## src/rtl/ysyx_24100027_lsu.sv

```systemverilog
// Load/store unit: lane mask/shift for stores, align + sign/zero-extend for loads.
// Latency: accept -> out_valid in 3 cycles minimum; one op in flight, 1 op per 4 cycles best case.
// Backpressure: in_ready only in IDLE; mem_req_valid/fields held until mem_req_ready; result held until out_ready.
//
// Ports: execute side  in_valid/in_ready, in_addr, in_wdata, in_memop, in_wen
//        memory side   mem_req_valid/mem_req_ready, mem_we, mem_addr, mem_wdata, mem_wmask,
//                      mem_rsp_valid, mem_rdata
//        write-back    out_valid/out_ready, out_rdata, out_err
// Optional feature macro: YSYX_24100027_LSU_MISALIGN_EN
//   defined   : misaligned h/hu/w accesses skip memory and return out_err=1, out_rdata=0
//   undefined : out_err tied 0; halves forced to offset addr[1]*2, words to offset 0
module ysyx_24100027_lsu (
    input  logic        clk,
    input  logic        rst_n,
    input  logic        in_valid,
    output logic        in_ready,
    input  logic [31:0] in_addr,
    input  logic [31:0] in_wdata,
    input  logic [2:0]  in_memop,
    input  logic        in_wen,
    output logic        mem_req_valid,
    input  logic        mem_req_ready,
    output logic        mem_we,
    output logic [31:0] mem_addr,
    output logic [31:0] mem_wdata,
    output logic [3:0]  mem_wmask,
    input  logic        mem_rsp_valid,
    input  logic [31:0] mem_rdata,
    output logic        out_valid,
    input  logic        out_ready,
    output logic [31:0] out_rdata,
    output logic        out_err
);

    typedef enum logic [1:0] {IDLE, REQ, WAIT, RESP} state_t;

    state_t      state;
    logic [1:0]  off_q;
    logic        is_b_q;
    logic        is_h_q;
    logic        uns_q;

    // decode of the incoming operation
    logic        in_is_b;
    logic        in_is_h;
    logic [1:0]  in_off;
    logic [3:0]  in_mask;
    logic        in_mis;

    // load alignment from the latched access
    logic [31:0] rd_shift;
    logic [31:0] ld_data;

    assign in_ready = (state == IDLE);

    always_comb begin
        // 011/110/111 fall through to word
        in_is_b = (in_memop[1:0] == 2'b00);
        in_is_h = (in_memop[1:0] == 2'b01);
`ifdef YSYX_24100027_LSU_MISALIGN_EN
        in_off  = in_addr[1:0];
        in_mis  = (in_is_h && in_addr[0]) || (!in_is_b && !in_is_h && (in_addr[1:0] != 2'b00));
`else
        // forced offsets keep every lane inside the word
        in_off  = in_is_b ? in_addr[1:0] : (in_is_h ? {in_addr[1], 1'b0} : 2'b00);
        in_mis  = 1'b0;
`endif
        if (in_is_b)
            in_mask = 4'b0001 << in_off;
        else if (in_is_h)
            in_mask = 4'b0011 << in_off;
        else
            in_mask = 4'b1111;
    end

    always_comb begin
        rd_shift = mem_rdata >> {off_q, 3'b000};
        if (is_b_q)
            ld_data = {{24{rd_shift[7] & ~uns_q}}, rd_shift[7:0]};
        else if (is_h_q)
            ld_data = {{16{rd_shift[15] & ~uns_q}}, rd_shift[15:0]};
        else
            ld_data = mem_rdata;
    end

    always_ff @(posedge clk or negedge rst_n) begin
        if (!rst_n) begin
            state         <= IDLE;
            mem_req_valid <= 1'b0;
            mem_we        <= 1'b0;
            mem_addr      <= 32'h0;
            mem_wdata     <= 32'h0;
            mem_wmask     <= 4'h0;
            out_valid     <= 1'b0;
            out_rdata     <= 32'h0;
            off_q         <= 2'b00;
            is_b_q        <= 1'b0;
            is_h_q        <= 1'b0;
            uns_q         <= 1'b0;
        end else begin
            case (state)
                IDLE: begin
                    if (in_valid) begin
                        mem_addr  <= {in_addr[31:2], 2'b00};
                        mem_we    <= in_wen;
                        mem_wdata <= in_wdata << {in_off, 3'b000};
                        mem_wmask <= in_wen ? in_mask : 4'h0;
                        off_q     <= in_off;
                        is_b_q    <= in_is_b;
                        is_h_q    <= in_is_h;
                        uns_q     <= in_memop[2];
                        if (in_mis) begin
                            // error path never touches memory
                            out_valid <= 1'b1;
                            out_rdata <= 32'h0;
                            state     <= RESP;
                        end else begin
                            mem_req_valid <= 1'b1;
                            state         <= REQ;
                        end
                    end
                end
                REQ: begin
                    if (mem_req_ready) begin
                        mem_req_valid <= 1'b0;
                        state         <= WAIT;
                    end
                end
                WAIT: begin
                    if (mem_rsp_valid) begin
                        out_rdata <= mem_we ? 32'h0 : ld_data;
                        out_valid <= 1'b1;
                        state     <= RESP;
                    end
                end
                RESP: begin
                    if (out_ready) begin
                        out_valid <= 1'b0;
                        state     <= IDLE;
                    end
                end
                default: state <= IDLE;
            endcase
        end
    end

`ifdef YSYX_24100027_LSU_MISALIGN_EN
    // error flag is captured with the accept decision and held through RESP
    always_ff @(posedge clk or negedge rst_n) begin
        if (!rst_n)
            out_err <= 1'b0;
        else if (state == IDLE && in_valid)
            out_err <= in_mis;
    end
`else
    assign out_err = 1'b0;
`endif

endmodule

```

## config.mk

```make
export PLATFORM = ihp-sg13g2
export DESIGN_NAME = ysyx_24100027_lsu
export DESIGN_NICKNAME = d
export VERILOG_FILES = /design/src/rtl/ysyx_24100027_lsu.sv
export SDC_FILE = /design/constraint.sdc
export NUM_CORES = 1
export LEC_CHECK = 0
export BUFFER_PORTS_ARGS = -buffer_cell sg13g2_buf_2
export CAP_MARGIN = 20
export CORE_MARGIN = 20
export CORE_UTILIZATION = 50
export CTS_BUF_LIST = sg13g2_buf_16
export DETAILED_ROUTE_END_ITERATION = 10
export HOLD_SLACK_MARGIN = 0.08
export PLACE_DENSITY = 0.79
export RECOVER_POWER = 50
export SLEW_MARGIN = 10
export SYNTH_ARGS = -nofsm -noshare
export SYNTH_HDL_FRONTEND = slang
export SYNTH_SLANG_ARGS = --single-unit
export TNS_END_PERCENT = 100
```

## constraint.sdc

```tcl
create_clock -name clk -period 1.1 [get_ports clk]
set_input_delay 0.22 -clock clk [delete_from_list [all_inputs] [get_ports clk]]
set_output_delay 0.22 -clock clk [all_outputs]
set_load 0.02 [all_outputs]
```

==> results of run 1 <==
[cells by family (layout without fill, tap and decap cells)]
| group | after synthesis | after routing |
|---|---|---|
| other | 1 | 3 |
| flip-flops | 108 | 108 |
| buffers and inverters | 95 | 379 |
| multiplexers | 44 | 44 |
| AND/OR/NAND/NOR | 171 | 171 |
| AO/OA/AOI/OAI | 180 | 180 |
[per-layer routing]
metal	global-route usage (%)	up-vias
Metal1	-	2747
Metal2	26.7	2511
Metal3	16.2	224
Metal4	0.415	9
Metal5	0	-
[flip-flops by register name, indices dropped and copies added, names as in the netlist]
signal and cells:
uns_q 1, out_valid 1, mem_we 1, out_rdata 32, mem_req_valid 1, is_h_q 1, is_b_q 1, state 2
mem_wdata 32, mem_wmask 4, mem_addr 30, off_q 2
[worst min-delay path by stage]
stage | start | endpoint
after floorplan | uns_q | uns_q
after global placement | mem_wmask[1] | mem_wmask[1]
after detailed placement | mem_wdata[12] | mem_wdata[12]
after CTS | in_addr[11] | mem_addr[11]
after global routing | in_addr[5] | mem_addr[5]
final | in_addr[11] | mem_addr[11]
[repair_timing]
| action | in CTS | in global routing |
|---|---|---|
| pin swaps | 0 | 3 |
| resized for setup | 1 | 16 |
| setup buffers | 0 | 6 |
| setup endpoints to repair | 5 | 28 |
[cell type report]
cell class | count | area share [%]
clock buffer | 17 | 5.78
clock inverter | 4 | 0.163
inverter | 37 | 1.52
multi-input combinational | 395 | 31.6
sequential | 108 | 39.7
tie | 3 | 0.163
timing repair buffer | 321 | 21.1
[power breakdown]
part	total [mW]	internal, mW	switching [mW]
logic	5.89	2.56	3.33
clock network	3.34	2.24	1.10
registers	8.39	7.73	0.660
[worst reg2reg max path, delay by kind of cell (launching register included)]
family	cells	stage delay, ns
buffers and inverters	2	0.26
DFF	1	0.22
muxes	1	0.19
AOI/OAI and AO/OA	2	0.17
and+or+nand+nor	1	0.08
[cell usage after synthesis]
master / count / area share (%)
a221oi_1: 1 / 0.14
inv_1: 36 / 1.9
buf_4: 8 / 1.1
buf_2: 29 / 2.6
and4_1: 7 / 0.99
mux2_1: 43 / 7.6
mux4_1: 1 / 0.37
nor3_1: 1 / 0.088
nor4_1: 1 / 0.11
nor2_2: 1 / 0.11
or3_1: 1 / 0.12
or4_1: 7 / 0.99
tielo: 1 / 0.070
buf_1: 17 / 1.2
buf_8: 4 / 0.92
nand3_1: 39 / 3.4
and2_1: 12 / 1.1
nand2b_1: 20 / 1.8
nand3b_1: 3 / 0.37
o21ai_1: 74 / 6.5
nor2b_2: 1 / 0.12
a21o_1: 20 / 2.5
or2_1: 10 / 0.88
and3_1: 8 / 0.99
nor2b_1: 4 / 0.35
nor2_1: 13 / 0.92
a21oi_1: 44 / 3.9
nor3_2: 3 / 0.48
a22oi_1: 41 / 4.3
nand2_1: 40 / 2.8
dfrbpq_1: 108 / 51
inv_2: 1 / 0.070
[per-stage QoR]
| step | setup TNS [ns] | std cells | setup WS (ns) | hold slack (ns) |
|---|---|---|---|---|
| finish | 0 | 885 | 0.0522 | 0.196 |
| global route | -0.00277 | 885 | -0.00277 | 0.181 |
| CTS | 0 | 879 | 0.00991 | 0.176 |
| detailed placement | -0.777 | 858 | -0.0535 | 0.276 |
| global placement | -0.0431 | 858 | -0.00441 | 0.274 |
| floorplan | 0 | 601 | 0.0999 | 0.298 |
==> flow_summary_export.csv, run 1 <==
group,metric,value,unit
run_status,outcome,"finished with violations",
sta,finalHoldViolations,0,
critical_path,cp_slowest_stage_delay,0.22,ns
critical_path,ff2ff_setup_slack,0.05,ns
run_status,violations,"max-fanout violations",
critical_path,reg2reg_depth,6,
logic_synthesis,synth_compound_area_share,17.3,%
logic_synthesis,synthXorXnorAreaFrac,0,%
cts,cts_tree,"done",
sta,worst_pin_slew,0.297,ns
flow_run,cap_violations,0,
floorplanning,core_area,0.0200,mm²
critical_path,cpMaxStageDelayCell,"dfrbpq_2",
finish,multi_input_area,0.00421,mm²
power,power,17.6,mW
detailed_routing,dr.pass1.iters,4,
floorplanning,initial_utilization,51.5,%
finish,final_nets,989,
detailed_routing,wl_metal4,1280,µm
placement,dpl_cell_area,0.0126,mm²
sta,setup_viol,0,
detailed_routing,drc_errors,0,
critical_path,crit_buf_inv,2,
critical_path,timing.rr.start,"off_q[1]",
global_routing,overflow,0,
logic_synthesis,synth.mux.area_fraction,7.94,%
cts,root_buffer,"buf_16",
placement,gp_congestion,0.597,
floorplanning,tap_cells,0,
floorplanning,die_w,184,µm
detailed_routing,top_layer,"Metal5",
finish,syn_to_final_growth,29.4,%
power,p_leak,510,nW
detailed_routing,drt-initial-drc-count,378,
detailed_routing,wl,27000,µm
floorplanning,io_pins,211,
logic_synthesis,yosysUniqueCellTypes,32,
cts,insertion_delay,0.21,ns
detailed_routing,metal3_length,11700,µm
hold_path,hold_path_class,"input pin to flop",
finish,antenna_cells,0,
critical_path,cp.arrival,1.14,ns
finish,design_area,0.0133,mm²
logic_synthesis,seq_area_frac_synth,51.3,%
global_routing,grt_max_degree,17,
cts,cts_made_buffers,17,
sta,slew_headroom,88.1,%
critical_path,timing.rr.end,"out_rdata[27]",
finish,final_common_cell,"buf_2",
sta,drv_fanout,1,
detailed_routing,via_count,5491,
placement,io_buffer_count,207,
global_routing,grt_pass1_vias,5677,
sta,maxClockFrequency,954,MHz
critical_path,worst_ep_required_time,1.19,ns
critical_path,critPathMaxFanout,8,
global_routing,antenna_found_initial,0,
critical_path,cp_num_cells,6,
hold_path,min_path_cells,2,
critical_path,cpLargestDelayFamily,"buffers and inverters",
logic_synthesis,synth_comb_area_leader,"compound AO/OA/AOI/OAI gates",
detailed_routing,wl_metal2,13900,µm
critical_path,worstSetupEndpoint,"out_rdata[27]",
global_routing,grt_pass1_wl,40400,µm
floorplanning,fp.dieH,184,µm
finish,drive_gt1_share,25.0,%
sta,slew_viol_final,0,
finish,layout_common_cells,"180 x buf_2, 127 x buf_1, 106 x dfrbpq_1",
cts,clkTransAtPathRegs,0.03,ns
critical_path,cp-end-kind,"flop",
logic_synthesis,netlist_area,0.0103,mm²
logic_synthesis,ys_seq_elements,108,
logic_synthesis,avgSynthCellArea,17.2,µm²
critical_path,crit_start,"off_q[1]",
logic_synthesis,yosysWarnings,1,
floorplanning,die-area,0.0337,mm²
critical_path,cp_cell_sequence,"mux2_1, and2_1, a221oi_1, buf_4, buf_8, o21ai_1",
floorplanning,rows,37,
cts,htreeDepth,4,
global_routing,grt_usage,10.5,%
sta,fin_worst_skew,0.00188,ns
logic_synthesis,synthSimpleGateAreaFrac,15.6,%
cts,clock_path_buffers,2,
power,peakVddDrop,20.1,mV
finish,regArea,0.00529,mm²
sta,fin_crit,1.05,ns
critical_path,worstSetupStartpointType,"flop",
detailed_routing,detail_route.wl_per_cell,30.5,µm
finish,utilization,66.7,%
placement,post-dp-hpwl,22000,µm
logic_synthesis,syn_inst,599,
critical_path,worstSetupPathType,"flop to flop",
cts,hold_buffers,0,
cts,numClockSinks,108,
sta,final.period_utilization,95.3,%
power,powerDensity,1320,mW/mm²
finish,n_fill_cell,1011,
detailed_routing,viasPerCell,6.20,
detailed_routing,antenna_left,0,
No activity file was read; power rests on OpenSTA's default activity.
==> run 2, diff against run 1 <==
Settings changed: CORE_MARGIN 20 to not set, SETUP_SLACK_MARGIN set to 0.3.
==> flow_summary_export.csv, run 2 (synthesized netlist as in run 1, its figures left out) <==
group,metric,value,unit
floorplanning,io_pins,211,
sta,drv_fanout,1,
cts,clkTransAtPathRegs,0.03,ns
finish,layout_common_cells,"184 x buf_2, 132 x buf_1, 101 x dfrbpq_1",
floorplanning,rows,37,
power,peakVddDrop,39.8,mV
floorplanning,die_w,179,µm
sta,setup_viol,0,
floorplanning,initial_utilization,51.5,%
global_routing,overflow,0,
hold_path,min_delay_worst_endpoint,"mem_addr[9]",
detailed_routing,detail_route.wl_per_cell,30.4,µm
critical_path,timing.rr.end,"out_rdata[8]",
finish,antenna_cells,0,
global_routing,grt_usage,11.4,%
cts,hold_buffers,0,
cts,numClockSinks,108,
sta,maxClockFrequency,930,MHz
finish,final_common_cell,"buf_2",
critical_path,cpMaxStageDelayCell,"dfrbpq_2",
finish,design_area,0.0145,mm²
detailed_routing,dr.pass1.iters,5,
finish,final_nets,1034,
critical_path,worst_ep_required_time,1.19,ns
floorplanning,die-area,0.0319,mm²
placement,pre_cts_slack,-0.0567,ns
floorplanning,core_area,0.0200,mm²
critical_path,reg2reg_depth,8,
detailed_routing,viasPerCell,6.40,
critical_path,cp-end-kind,"flop",
critical_path,cp_num_cells,8,
global_routing,grt_pass1_vias,5789,
placement,io_buffer_count,207,
global_routing,antenna_found_initial,0,
global_routing,grt_max_degree,17,
placement,post-dp-hpwl,21600,µm
critical_path,ff2ff_setup_slack,0.03,ns
run_status,outcome,"finished with violations",
floorplanning,fp.dieH,179,µm
sta,layout_setup_ws,0.0252,ns
sta,fin_crit,1.07,ns
cts,htreeDepth,4,
critical_path,cp_cell_sequence,"nand3b_1, buf_4, buf_8, buf_1, nor3_2, buf_2, o21ai_1, nand3_1",
finish,utilization,72.4,%
detailed_routing,wl,28300,µm
detailed_routing,via_count,5956,
cts,clock_path_buffers,2,
critical_path,worstSetupStartpointType,"flop",
finish,final_cells,930,
sta,fin_worst_skew,0.00553,ns
power,powerDensity,1300,mW/mm²
detailed_routing,antenna_left,0,
sta,slew_headroom,90.4,%
critical_path,crit_buf_inv,4,
critical_path,cpLargestDelayFamily,"buffers and inverters",
power,p_leak,474,nW
critical_path,timing.rr.start,"state[0]",
cts,cts_made_buffers,17,
sta,final.period_utilization,97.7,%
sta,worst_pin_slew,0.240,ns
global_routing,grt_pass1_wl,41400,µm
cts,insertion_delay,0.21,ns
cts,cts_tree,"done",
placement,placedCellCount,862,
sta,rsz0062_at_grt,"true",
cts,root_buffer,"buf_16",
hold_path,hold_path_class,"input pin to flop",
run_status,violations,"max-fanout violations",
detailed_routing,drt-initial-drc-count,561,
detailed_routing,drc_errors,0,
flow_run,cap_violations,0,
power,power,18.8,mW
critical_path,cp.arrival,1.17,ns
hold_path,hp-start,"in_addr[9]",
critical_path,worstSetupPathType,"flop to flop",
sta,finalHoldViolations,0,
sta,slew_viol_final,0,
critical_path,critPathMaxFanout,5,
finish,syn_to_final_growth,40.6,%
finish,top_regs,"mem_wdata x32, out_rdata x32, mem_addr x30",
placement,gp_congestion,0.595,
hold_path,min_path_cells,2,
finish,drive_gt1_share,31.5,%
floorplanning,tap_cells,0,
critical_path,cp_slowest_stage_delay,0.18,ns
placement,dpl_cell_area,0.0128,mm²
[run 2: changes by cell type in the layout (fill, tap and decap cells not counted), moves of 5 or more]
cell,delta
dfrbpq_1,-5
a21oi_2,+14
nor2_1,-5
a21oi_1,-14
buf_1,+5
nor2_2,+5
buf_8,+29
buf_16,+5
dfrbpq_2,+5
[run 2: worst max path at each step]
stage / slack (ns) / from / endpoint
floorplan: 0.10 / state[0] / out_rdata[10]
global route: -0.01 / state[0] / out_rdata[9]
finish: 0.03 / state[0] / out_rdata[8]
detailed placement: -0.06 / mem_rsp_valid / out_rdata[20]
global placement: -0.03 / mem_rsp_valid / out_rdata[27]
CTS: 0.08 / state[0] / out_rdata[30]
[run 2: stage by stage]
| stage | hold slack, ns | TNS, ns |
|---|---|---|
| final | 0.196 | 0 |
| after detailed placement | 0.278 | -0.867 |
| after floorplan | 0.298 | 0 |
| after global placement | 0.272 | -0.310 |
| after CTS | 0.181 | 0 |
| after global routing | 0.172 | -0.0251 |
[run 2: area by class of cell]
type,instances,area (µm²)
flip-flops and latches,108,5300
multi-input cells,395,4350
clock buffers,17,771
tie cells,3,21.8
clock inverters,4,21.8
inverters,37,203
fillers,893,5510
repair buffers,366,3820
[run 2: repair_timing]
action	in CTS	in global routing
setup buffers	33	14
setup endpoints to repair	105	107
endpoints found under the hold margin	0	0
pin swaps	24	28
resized for setup	84	25
[run 2: power by group]
group	total, mW	switching (mW)	internal, mW
logic	7.10	3.67	3.43
clock network	3.35	1.11	2.24
registers	8.39	0.643	7.74
[run 2: per-layer routing]
metal / GRT usage (%) / part of all wire (%) / wire [µm] / vias to the layer above
Metal1: - / - / - / 2851
Metal2: 29.8 / 52 / 14700 / 2802
Metal3: 16.9 / 42 / 11700 / 296
Metal4: 0.298 / 6.4 / 1800 / 7
Metal5: 0 / 0.13 / 37 / -
